--- config.mk ---
export PLATFORM = ihp-sg13g2
export DESIGN_NAME = instr_fetch_unit
export DESIGN_NICKNAME = d
export VERILOG_FILES = /design/src/rtl/instr_fetch_unit.sv
export SDC_FILE = /design/constraint.sdc
export NUM_CORES = 1
export LEC_CHECK = 0
export BUFFER_PORTS_ARGS = -buffer_cell sg13g2_buf_2
export CORE_MARGIN = 35
export CORE_UTILIZATION = 51
export CTS_CLUSTER_DIAMETER = 50
export DETAILED_ROUTE_END_ITERATION = 16
export PLACE_DENSITY = 0.9
export SETUP_SLACK_MARGIN = 0.05
export SYNTH_ARGS = -nofsm -noshare
export SYNTH_HDL_FRONTEND = slang
export SYNTH_SLANG_ARGS = --single-unit
--- constraint.sdc ---
create_clock -name CLK -period 1.2 [get_ports CLK]
set_input_delay 0.24 -clock CLK [delete_from_list [all_inputs] [get_ports CLK]]
set_output_delay 0.24 -clock CLK [all_outputs]
set_load 0.05 [all_outputs]
--- src/rtl/instr_fetch_unit.sv ---
// Instruction fetch unit: PC, ROM request, in-order fetch queue and decode handshake.
// Optional: `define MISALIGN_TRAP_EN to trap misaligned redirect targets into HALT.
module instr_fetch_unit #(
  parameter int          TAM_POSICIONES = 1024,
  parameter int          TAM_PALABRA    = 32,
  parameter logic [31:0] RESET_PC       = 32'h0000_0000,
  parameter int          QDEPTH         = 2
) (
  input  logic                              CLK,
  input  logic                              RST_N,
  output logic                              CE,
  output logic                              READ_EN,
  output logic [$clog2(TAM_POSICIONES)-1:0] INS_ADDRESS,
  input  logic [TAM_PALABRA-1:0]            INSTRUCTION,
  output logic                              IF_VALID,
  output logic [TAM_PALABRA-1:0]            IF_INSTR,
  output logic [31:0]                       IF_PC,
  input  logic                              ID_READY,
  input  logic                              REDIRECT,
  input  logic [31:0]                       REDIRECT_PC,
  output logic                              IF_MISALIGN
);

  localparam int AW = $clog2(TAM_POSICIONES);
  localparam int PW = $clog2(QDEPTH);
  localparam int CW = PW + 1;
  localparam logic [CW-1:0] Q_FULL = CW'(QDEPTH);

  typedef enum logic [1:0] {
    IDLE = 2'd0,
    RUN  = 2'd1,
    HALT = 2'd2
  } state_t;

  state_t                 state_r;
  state_t                 state_nxt_s;
  logic [31:0]            pc_r;
  logic [PW-1:0]          wr_ptr_r;
  logic [PW-1:0]          rd_ptr_r;
  logic [CW-1:0]          count_r;
  logic [31:0]            q_pc_r    [QDEPTH];
  logic [TAM_PALABRA-1:0] q_instr_r [QDEPTH];
  logic                   misalign_r;

  logic                   full_s;
  logic                   pop_s;
  logic                   fetch_ok_s;
  logic                   misalign_s;
  logic [31:0]            redirect_pc_s;

`ifdef MISALIGN_TRAP_EN
  assign misalign_s    = |REDIRECT_PC[1:0];
  assign redirect_pc_s = REDIRECT_PC;
  assign IF_MISALIGN   = misalign_r;
`else
  // Low address bits are simply dropped, so the trap path never fires.
  assign misalign_s    = 1'b0;
  assign redirect_pc_s = REDIRECT_PC & 32'hFFFF_FFFC;
  assign IF_MISALIGN   = 1'b0;
`endif

  assign full_s      = (count_r == Q_FULL);
  assign IF_VALID    = (count_r != {CW{1'b0}});
  assign pop_s       = IF_VALID && ID_READY;
  assign fetch_ok_s  = (state_r == RUN) && !REDIRECT && (!full_s || pop_s);
  assign INS_ADDRESS = pc_r[AW+1:2];
  assign IF_PC       = IF_VALID ? q_pc_r[rd_ptr_r]    : 32'h0000_0000;
  assign IF_INSTR    = IF_VALID ? q_instr_r[rd_ptr_r] : {TAM_PALABRA{1'b0}};

  // Next-state and ROM strobe decode; a redirect overrides the normal transitions.
  always_comb begin
    state_nxt_s = state_r;
    CE          = 1'b0;
    READ_EN     = 1'b0;
    case (state_r)
      IDLE: begin
        state_nxt_s = RUN;
      end
      RUN: begin
        CE      = 1'b1;
        READ_EN = fetch_ok_s;
      end
      HALT: begin
        state_nxt_s = HALT;
      end
      default: begin
        state_nxt_s = IDLE;
      end
    endcase
    if (REDIRECT) begin
      state_nxt_s = misalign_s ? HALT : RUN;
    end else begin
      state_nxt_s = state_nxt_s;
    end
  end

  // FSM state register.
  always_ff @(posedge CLK) begin
    if (!RST_N) begin
      state_r <= IDLE;
    end else begin
      state_r <= state_nxt_s;
    end
  end

  // PC, queue pointers/occupancy and trap flag.
  always_ff @(posedge CLK) begin
    if (!RST_N) begin
      pc_r       <= RESET_PC;
      wr_ptr_r   <= {PW{1'b0}};
      rd_ptr_r   <= {PW{1'b0}};
      count_r    <= {CW{1'b0}};
      misalign_r <= 1'b0;
    end else if (REDIRECT) begin
      // Flush wins over any pop presented in the same cycle.
      wr_ptr_r   <= {PW{1'b0}};
      rd_ptr_r   <= {PW{1'b0}};
      count_r    <= {CW{1'b0}};
      misalign_r <= misalign_s;
      if (!misalign_s) begin
        pc_r <= redirect_pc_s;
      end else begin
        pc_r <= pc_r;
      end
    end else begin
      if (fetch_ok_s) begin
        pc_r     <= pc_r + 32'd4;
        wr_ptr_r <= wr_ptr_r + {{(PW-1){1'b0}}, 1'b1};
      end else begin
        pc_r     <= pc_r;
        wr_ptr_r <= wr_ptr_r;
      end
      if (pop_s) begin
        rd_ptr_r <= rd_ptr_r + {{(PW-1){1'b0}}, 1'b1};
      end else begin
        rd_ptr_r <= rd_ptr_r;
      end
      case ({fetch_ok_s, pop_s})
        2'b10:   count_r <= count_r + {{(CW-1){1'b0}}, 1'b1};
        2'b01:   count_r <= count_r - {{(CW-1){1'b0}}, 1'b1};
        default: count_r <= count_r;
      endcase
    end
  end

  // Queue storage: capture the combinational ROM word alongside its PC.
  always_ff @(posedge CLK) begin
    if (!RST_N) begin
      for (int i = 0; i < QDEPTH; i++) begin
        q_pc_r[i]    <= 32'h0000_0000;
        q_instr_r[i] <= {TAM_PALABRA{1'b0}};
      end
    end else if (fetch_ok_s) begin
      q_pc_r[wr_ptr_r]    <= pc_r;
      q_instr_r[wr_ptr_r] <= INSTRUCTION;
    end else begin
      q_pc_r[wr_ptr_r]    <= q_pc_r[wr_ptr_r];
      q_instr_r[wr_ptr_r] <= q_instr_r[wr_ptr_r];
    end
  end

endmodule

Word level (Yosys, flattened, before mapping)
Memory sizes are Yosys's and may differ from the RTL's. A register that Yosys moved wholly into a read port is not among the register bits.
Index checks and enable logic that the tools add are counted.
{"block": "totals", "regBits": 38, "latch_bits": 0, "ram_bits": 128, "rom_bits": 0, "in_bits": 68, "output_inout_bits": 78, "n_memories": 2}
{"name": "q_instr_r", "depth": 2, "word_bits": 32, "rd": 1, "rd_ports_with_merged_regs": 1, "write_ports": 2, "line_no": "42", "text": "logic [TAM_PALABRA-1:0] q_instr_r [QDEPTH];"}
{"name": "q_pc_r", "depth": 2, "word_bits": 32, "rd": 1, "rd_ports_with_merged_regs": 1, "write_ports": 2, "line_no": "41", "text": "logic [31:0] q_pc_r [QDEPTH];"}
{"block": "op_classes", "addsub": 5, "multipliers": 0, "div_mod_pow": 0, "order_cmp": 0, "eq_ne": 7, "shift": 0, "n_mux": 28, "n_bitwise": 3, "reduce_logical": 14}
{"cell": "$mux 32", "count": 8}
{"cell": "$reduce_or 32->1", "count": 2}
{"cell": "$add 32x3->32 const B", "count": 1}
{"cell": "$mux 1", "count": 18}
{"cell": "$eq 2x2->1 const B", "count": 3}
{"cell": "$pmux 2 s3", "count": 1}
{"cell": "$reduce_bool 2->1", "count": 3}
{"cell": "$eq 2x1->1 const B", "count": 2}
{"cell": "$pmux 2 s2", "count": 1}
{"cell": "$logic_and 1x1->1", "count": 3}
{"cell": "$add 1x1->1 const B", "count": 2}
{"cell": "$add 2x1->2 const B", "count": 1}
{"cell": "$logic_not 1->1", "count": 2}
{"cell": "$logic_not 2->1", "count": 1}
{"cell": "$ne 2x2->1 const B", "count": 1}
{"cell": "$or 1x1->1", "count": 2}
{"cell": "$reduce_and 2->1", "count": 1}
{"cell": "$reduce_or 2->1", "count": 1}
{"cell": "$sub 2x1->2 const B", "count": 1}
{"cell": "$logic_or 1x1->1", "count": 1}
{"cell": "$ne 0x0->1", "count": 1}
{"cell": "$not 1->1", "count": 1}

Depth between registers and ports, before layout
Gate-level depths: netlist (run 1).
{"block": "logic_depth", "ltp_word": 11, "ltp_mapped": 8, "depth_no_buf": 6}

Worst setup path before layout (run 1)
OpenSTA, ideal clock, no wires.
{"block": "synth_path", "path_type": "register to register", "from": "reg pc_r[2]", "to": "reg pc_r[22]", "arrival_time_ns": 1.128, "path_slack_ns": -0.056, "stages_incl_launch_ff": 8, "synth_period_minus_slack_ns": 1.256, "cell_sequence": "dfrbpq_1 > buf_16 > nand4_1 > or2_2 > buf_4 > nor4_1 > xnor2_1 > a21oi_1"}
{"block": "synth_via", "elab_chain_len": 3}
{"item": "start, declared", "line_no": "37", "text": "logic [31:0] pc_r;"}
{"item": "start signal, assigned", "line_no": "121", "text": "pc_r <= redirect_pc_s;"}
{"item": "start signal, assigned", "line_no": "123", "text": "pc_r <= pc_r;"}
{"item": "start signal, assigned", "line_no": "127", "text": "pc_r <= pc_r + 32'd4;"}
{"item": "$add 32x3->32", "line_no": "127"}
{"item": "$mux 32", "line_no": "126", "text": "if (fetch_ok_s) begin"}
{"item": "$mux 32", "line_no": "114", "text": "end else if (REDIRECT) begin"}
Every way passes these cells. The select of a mux whose other input is x is not followed.
A chain may end at the register's enable or synchronous reset.

==> results of run 1 <==
## report_power, final
part | internal, mW | switching [mW] | total (mW)
registers | 7.48 | 0.0883 | 7.57
logic | 0.715 | 0.754 | 1.47
clock network | 3.97 | 1.93 | 5.89
total | 12.2 | 2.77 | 14.9
## state kept, by name, summed over array words and instances, names as in the netlist, named ones only
register   count
q_pc_r        60
count_r        2
pc_r          30
state_r        2
rd_ptr_r       1
q_instr_r     64
wr_ptr_r       1
## layout by cell type (no fill, tap or decap)
cell             n
or4_1            3
xnor2_1         13
dfrbpq_2         6
or2_2            1
nand2_1         71
nand3_1         14
and4_1           2
a21oi_1         22
tiehi          161
buf_1           69
tielo            3
nand4_1         14
dlygate4sd3_1    3
xor2_1          17
inv_4            1
nand2b_1        59
a21o_1           2
buf_16          81
and3_1           1
o21ai_1        157
nor2_1          10
nand2b_2         4
buf_4           15
buf_2           98
nor2_2           5
nand2_2        132
and2_1           6
buf_8          150
a221oi_1         1
inv_8            2
nor3_2           6
inv_1          134
dfrbpq_1       155
mux2_1           2
a21oi_2         65
nor4_2           7
nor3_1           2
## worst max-delay path, stage by stage (launching register included)
cell      delay (ns)
dfrbpq_1        0.17
nand2b_2        0.11
buf_2           0.08
a21o_1          0.15
buf_2           0.10
nor4_2          0.21
buf_8           0.17
buf_16          0.09
buf_16          0.07
buf_1           0.08
nand2_2         0.05
o21ai_1         0.06
## what timing repair did
item                                    CTS  global route
pin swaps                                94            63
endpoints found under the hold margin     0             3
endpoints found under the setup margin  195           223
setup buffers                            46            38
resized for setup                       466           145
hold buffers                              0             3
## through the flow
step / hold WS (ns) / setup WS (ns)
after floorplan: 0.248 / -0.00609
after detailed placement: 0.258 / -0.260
after global placement: 0.253 / -0.0681
final: 0.0331 / -0.278
after global routing: 0.00258 / -0.335
after CTS: 0.00737 / -0.232
## cells by family (layout without fill, tap and decap cells)
kind of cell	after synthesis	count (layout)
simple gates	337	337
mux	2	2
xor+xnor	30	30
other cells	2	164
buf+inv	225	553
compound gates	247	247
flops	161	161
## how the worst max path moves through the flow
| stage | to | slack (ns) | cells after the start |
|---|---|---|---|
| 2_1_floorplan | IF_INSTR[13] | -0.006 | 5 |
| 3_3_place_gp | q_pc_r[1][18] | -0.07 | 8 |
| 3_5_place_dp | q_instr_r[1][9] | -0.26 | 9 |
| 4_1_cts | IF_PC[16] | -0.23 | 6 |
| 5_1_grt | IF_INSTR[2] | -0.34 | 6 |
| 6_report | q_instr_r[0][9] | -0.28 | 11 |
## final cells by class
cell class	count	area [um2]
sequential	161	7900
timing repair buffer	366	7360
multi-input combinational	616	6450
fill	696	3320
clock buffer	50	1510
tie	164	1190
inverter	136	771
clock inverter	1	5.44
## layer usage
layer	track usage	share of wire	wire length, um
Metal5	0	0.00061	31
Metal4	0.00544	0.086	4340
Metal3	0.139	0.37	18800
Metal2	0.259	0.54	27300
==> reports/results.ini, run 1 <==
[detailed_routing]
drtPass1Iterations = 6
wl_per_cell_um = 33.8
drtIter0Drc = 781
totalWireLength_um = 50500
detail-route-antenna-nets = 0
drcViolationCount = 0
vias_per_cell = 6.15
vias = 9184

[floorplanning]
die-width_um = 242
dieArea_um2 = 58300
ioPinCount = 146
initial_utilization = 0.527
dieHeight_um = 242
n_tap_cell = 0
core_area_um2 = 28500
fp-row-count = 44

[sta]
fin_ws_ns = -0.278
drv_slew = 0
setup_viol = 218
rsz0062_at_grt = yes
hold_viol = 0
drv_fanout = 1
fin_setup_tns_ns = -31.60
max_clock_freq_ghz = 0.677
slew_headroom = 0.874
worst_pin_slew_ns = 0.316
finalCritPeriodShare = 1.23
period_minus_slack_ns = 1.48
finClkSkew_ns = 0.0147

[layout]
fin_cells = 1494
utilization = 0.884
drive_gt1_frac = 0.384
final_cell_area_um2 = 25200
area_growth_pct = 67.8
antenna_cells = 0
nets = 1562

[setup_path]
rr_worst_depth = 11
crit_path_end_kind = register
critPathLaunchType = register
reg2reg_slack_ns = -0.28
r2r-start = state_r[1]
critPathKind = reg2reg
crit_fanout = 7
crit_required_ns = 1.43
crit_start = state_r[1]
cp_data_arrival_time_ns = 1.71
reg2reg_to = q_instr_r[0][9]

[run]
maxCapViolations = 0

[logic_synthesis]
synth_compound_area_frac = 0.150
synth_area_leaders = dfrbpq_1, nand2_1, o21ai_1
synthXorXnorAreaFrac = 0.0290
yosys_register_bits = 161
syn-instance-count = 1004
syn_area_um2 = 15000
synthMuxAreaShare = 0.00242
synth_comb_area_leader = simple AND/OR/NAND/NOR gates
synth_common_cells = nand2_1, dfrbpq_1, o21ai_1, inv_1, a21oi_1
ys.flop_type = dfrbpq_1
ys_seq_area_frac = 0.526
yosys.area_share.simple = 0.184
synth_area_per_cell_um2 = 14.9
yosysUniqueCellTypes = 31
ys_warn_count = 1
yosysMostFrequentCell = nand2_1
synth_top_cell_by_area = dfrbpq_1
yosysTopAreaCellShare = 0.526

[global_route]
antenna_found_initial = 0
grt.total_usage = 0.0975
grt_pass1_vias = 8429
overflow = 0
grt_max_degree = 17
grt_pass1_wl_um = 65000

[cts]
root_buffer = buf_8
clock_latency_ns = 0.38
htree_levels = 5
cts-buffers-inserted = 49
clock_tree.buffer_depth = 3
cts_tree = built
cts.sinks = 161
clk_pin_slew_ns = 0.03

[place]
numPortBuffers = 140
place_hpwl_um = 27700
dp_cells = 1364
place_area_um2 = 18400
gp_congestion = 0.540

[hold_path]
worstHoldEndpoint = pc_r[30]
min_path_type = in2reg
whs_path_depth = 3
min_from = REDIRECT_PC[30]

[outcome]
violations = max-fanout violations, negative setup slack
status = finished, violations left

[power_and_ir_drop]
p_leak_nw = 553
power_density_nw_per_um2 = 593
ir_drop_mv = 16.1
power.total_mw = 14.9

Power figures use the tool's default switching activity.
==> inputs of run 2 (changes only) <==
Settings changed: CORE_UTILIZATION 51 to 57, PLACE_DENSITY 0.9 to 0.94, SKIP_LAST_GASP set to 1.
Clock period 1.2 ns to 1.6 ns, I/O delays scaled along.
==> run 2 against run 1 <==
Against the previous run:
- the run ends with max-fanout violations unresolved
- non-clock buffer count down 112
- clock power down 27%
- die area fell by 7.5%
- worst setup slack improved by 0.35 ns
- register-to-register slack better by 0.35 ns
- via count decreased by 16%
- total power down 29%
- fmax decreased by 3.5%
- sequential share of layout area increased by 7.7 points
- global-route usage fell by 1.5 points
- first-iteration DRC count shrank 43%
- highest routed layer is now Metal4
==> reports/results.ini, run 2 (synthesized netlist as in run 1, its figures left out) <==
[outcome]
status = finished, violations left
violations = max-fanout violations

[sta]
period_minus_slack_ns = 1.53
fin_setup_tns_ns = 0
max_clock_freq_ghz = 0.653
drv_slew = 0
rsz0062_at_grt = yes
setup_viol = 0
drv_fanout = 1
worst_pin_slew_ns = 0.317
finClkSkew_ns = 0.0120
finalCritPeriodShare = 0.957
hold_viol = 0
slew_headroom = 0.874

[detailed_routing]
drtIter0Drc = 447
totalWireLength_um = 36600
vias = 7678
vias_per_cell = 5.56
wl_per_cell_um = 26.5
drcViolationCount = 0
drtPass1Iterations = 4
detail-route-antenna-nets = 0

[setup_path]
cp_data_arrival_time_ns = 1.76
crit_required_ns = 1.83
crit_fanout = 8
critPathLaunchType = register
cpPeakStageDelay_ns = 0.24
slowest_stage = nor4_1
crit_path_end_kind = register
crit_buf_inv = 2
worstPathCellList = nand2b_2 > a21o_1 > nor4_1 > buf_2 > buf_1 > nand2_1 > o21ai_1
critPathKind = reg2reg
cpLargestDelayFamily = simple AND/OR/NAND/NOR gates

[global_route]
grt_pass1_vias = 7432
grt.total_usage = 0.0828
antenna_found_initial = 0
overflow = 0
grt_max_degree = 17
grt_pass1_wl_um = 51800

[power_and_ir_drop]
netSwitchingFraction = 0.169
power_frac_seq = 0.537
combPwrFrac = 0.057
p_sw_mw = 1.79
p_leak_nw = 518
p_clk_frac = 0.406
intPower_mw = 8.79
ir_drop_mv = 6.81
power.total_mw = 10.6
power_density_nw_per_um2 = 523

[floorplanning]
dieArea_um2 = 53900
fp-row-count = 42
ioPinCount = 146
initial_utilization = 0.584
n_tap_cell = 0
die-width_um = 232
core_area_um2 = 25700
dieHeight_um = 232

[place]
gp_congestion = 0.561
dp_cells = 1323
place_hpwl_um = 26100
numPortBuffers = 140

[cts]
clock_latency_ns = 0.38
cts_tree = built
cts-buffers-inserted = 49
clk_pin_slew_ns = 0.03
root_buffer = buf_8
cts.sinks = 161
clock_tree.buffer_depth = 3
htree_levels = 5

[hold_path]
min_path_type = in2reg

[layout]
layout_common_cells = nand2_1, tiehi, dfrbpq_1
largest_reg_flops = 64
antenna_cells = 0
reg_top3 = q_instr_r (64), q_pc_r (60), pc_r (30)
fillers = 975
nets = 1450
regMostFlops = q_instr_r
fin_cells = 1381
drive_gt1_frac = 0.203
final_common_cell = nand2_1
area_growth_pct = 34.7

[run]
maxCapViolations = 0

==> run 2: worst register-to-register path, stage by stage (launching register included) <==
cell and delay (ns):
dfrbpq_1 0.19, nand2b_2 0.16, a21o_1 0.21, nor4_1 0.24, buf_2 0.21, buf_1 0.20
nand2_1 0.11, o21ai_1 0.06
==> run 2: layer usage <==
layer | global-route usage | vias up | wire (um) | part of all wire
Metal4 | 0.000867 | 0 | 1610 | 0.044
Metal3 | 0.132 | 279 | 15700 | 0.43
Metal5 | 0 | - | 0 | 0
Metal1 | - | 3897 | - | -
Metal2 | 0.206 | 3502 | 19300 | 0.53
==> run 2: worst paths after layout <==
path | from | endpoint | slack (ns) | depth (start not counted)
worst max-delay path | state_r[1] | q_instr_r[1][21] | 0.07 | 7
worst min-delay path | REDIRECT_PC[25] | pc_r[25] | 0.11 | 3
worst max register to register | state_r[1] | q_instr_r[1][21] | 0.07 | 7
worst min register to register | state_r[0] | state_r[1] | 0.27 | 1
==> run 2: layout make-up <==
class | instances | area, um2 | share of cell area
sequential | 161 | 7890 | 0.391
clock inverter | 1 | 5.44 | 0.000269
inverter | 136 | 740 | 0.0366
multi-input combinational | 616 | 5680 | 0.281
clock buffer | 49 | 1500 | 0.0744
timing repair buffer | 254 | 3200 | 0.158
tie | 164 | 1190 | 0.0589
==> run 2: per-stage QoR <==
step | hold WS, ns | area, um2 | setup WS (ns) | util
2_1_floorplan | 0.248 | 16200 | 0.314 | -
3_3_place_gp | 0.252 | 17400 | 0.0500 | 0.679
3_5_place_dp | 0.269 | 17400 | -0.0385 | 0.679
4_1_cts | 0.0809 | 19500 | 0.00823 | 0.759
5_1_grt | 0.0789 | 20200 | 0.00110 | 0.787
6_report | 0.109 | 20200 | 0.0684 | 0.787
==> run 2: what timing repair did <==
action	CTS	global route
setup buffers	0	8
setup endpoints to repair	64	105
gates resized for setup	104	88
pin swaps	2	13
cloned	0	0
hold endpoints to repair	0	0
hold buffers	0	0
==> run 2: power groups by stage <==
stage | sequential (mW) | combinational [mW] | clock (mW)
global placement | 5.71 | 0.504 | 0
CTS | 5.68 | 0.546 | 4.31
global route | 5.69 | 0.654 | 4.50
floorplan | 5.69 | 0.375 | 0
detailed placement | 5.72 | 0.518 | 0
finish | 5.68 | 0.599 | 4.30
==> inputs of run 3 (changes only) <==
Settings changed: REMOVE_ABC_BUFFERS set to 1.
==> run 3 against run 2 <==
Against the previous run:
- the run still ends with max-fanout violations unresolved
- via count grew 4.2%
- fmax down 0.77%
- hold slack better by 0.0010 ns
- sequential cell count did not move
- register-to-register slack about the same
- die area unchanged
- first-iteration DRC count increased by 33%
==> reports/results.ini, run 3 (synthesized netlist as in run 1, its figures left out) <==
[hold_path]
min_path_type = in2reg

[global_route]
overflow = 0
antenna_found_initial = 0
grt_max_degree = 17
grt_pass1_vias = 7740
grt.total_usage = 0.0892
grt_pass1_wl_um = 55700

[layout]
nets = 1466
fin_cells = 1397
layout_common_cells = nand2_1, tiehi, dfrbpq_1
antenna_cells = 0
final_cell_area_um2 = 20300
area_growth_pct = 35.1
reg_top3 = q_instr_r (64), q_pc_r (60), pc_r (30)
final_common_cell = nand2_1
drive_gt1_frac = 0.210
regMostFlops = q_instr_r
multi_input_area_um2 = 5720
largest_reg_flops = 64
fillers = 948
seq_area_um2 = 7890

[sta]
drv_slew = 0
max_clock_freq_ghz = 0.648
worst_pin_slew_ns = 0.392
drv_fanout = 1
fin_ws_ns = 0.0564
hold_viol = 0
finalCritPeriodShare = 0.965
slew_headroom = 0.844
rsz0062_at_grt = yes
fin_setup_tns_ns = 0
period_minus_slack_ns = 1.54
setup_viol = 0
finClkSkew_ns = 0.00585

[place]
place_area_um2 = 17600
gp_congestion = 0.553
numPortBuffers = 140
dpl_worst_slack_ns = 0.0112
place_hpwl_um = 27700
dp_cells = 1335

[cts]
cts_tree = built
clock_tree.buffer_depth = 3
clock_latency_ns = 0.37
postCtsHoldBufs = 0
cts-buffers-inserted = 49
htree_levels = 5
cts.sinks = 161
clk_pin_slew_ns = 0.03
root_buffer = buf_8

[setup_path]
cp_data_arrival_time_ns = 1.78
cpPeakStageDelay_ns = 0.34
worstPathCellList = nand2b_2 > a21o_1 > nor4_1 > buf_2 > buf_2 > nand2_1 > o21ai_1
crit_fanout = 7
crit_top_cell = buf_2
reg2reg_slack_ns = 0.06
critPathLaunchType = register
slowest_stage = nor4_1
crit_path_end_kind = register
crit_required_ns = 1.83
critPathKind = reg2reg

[outcome]
status = finished, violations left
violations = max-fanout violations

[detailed_routing]
metal3_length_um = 15300
dr_wl_metal4_um = 2780
drtPass1Iterations = 5
vias = 8004
wl_per_cell_um = 27.5
totalWireLength_um = 38500
vias_per_cell = 5.73
drt-metal2-wl_um = 20400
drtIter0Drc = 594
detail-route-antenna-nets = 0
drcViolationCount = 0

[floorplanning]
dieHeight_um = 232
die-width_um = 232
fp-row-count = 42
initial_utilization = 0.584
core_area_um2 = 25700
dieArea_um2 = 53900
n_tap_cell = 0
ioPinCount = 146

[power_and_ir_drop]
power.total_mw = 10.6
power_density_nw_per_um2 = 523
ir_drop_mv = 7.07
p_leak_nw = 518

[run]
maxCapViolations = 0

## run 3: cell count changes in the layout (fill, tap and decap cells not counted), moves of 2 or more
| cell | before | now |
|---|---|---|
| buf_8 | 83 | 91 |
| a21oi_1 | 57 | 45 |
| buf_1 | 67 | 79 |
| nand2_1 | 200 | 202 |
| a21oi_2 | 30 | 42 |
| buf_16 | 20 | 16 |
| buf_2 | 107 | 118 |
| buf_4 | 26 | 15 |
| nand2_2 | 3 | 1 |
## run 3: layout make-up
type	count	area share
clock buffer	49	0.0742
multi-input combinational	616	0.282
timing repair buffer	270	0.159
sequential	161	0.389
clock inverter	1	0.000268
tie	164	0.0587
inverter	136	0.0366
## run 3: power breakdown
part | total, mW | switching, mW | internal, mW
sequential | 5.67 | 0.0663 | 5.61
combinational | 0.625 | 0.406 | 0.218
clock | 4.31 | 1.34 | 2.96
total | 10.6 | 1.81 | 8.79
## run 3: worst paths after layout
| path | endpoint | cells past startpoint | startpoint |
|---|---|---|---|
| setup / recovery | q_pc_r[0][18] | 7 | state_r[1] |
| hold reg to reg | state_r[1] | 1 | state_r[0] |
| setup reg to reg | q_pc_r[0][18] | 7 | state_r[1] |
| hold / removal | pc_r[11] | 3 | REDIRECT_PC[11] |
## run 3: critical path: cells and delay by family (launching register included)
family,cells,cell delay (ns)
simple gates,3,0.57
buf+inv,2,0.39
compound gates,2,0.26
flops,1,0.19
## run 3: repair_timing
action / CTS / global route
endpoints found under the setup margin: 64 / 128
setup buffers: 2 / 10
resized for setup: 77 / 95
pin swaps: 1 / 5
## run 3: per-stage QoR
stage	hold WS, ns	utilization
2_1_floorplan	0.248	-
3_3_place_gp	0.256	0.685
3_5_place_dp	0.268	0.685
4_1_cts	0.0938	0.763
5_1_grt	0.0915	0.790
6_report	0.110	0.790
## run 3: layer usage
metal	up-vias	part of all wire	track usage
Metal2	3643	0.53	0.236
Metal4	7	0.072	0.00370
Metal5	-	0.0010	0
Metal1	3922	-	-
Metal3	432	0.40	0.129
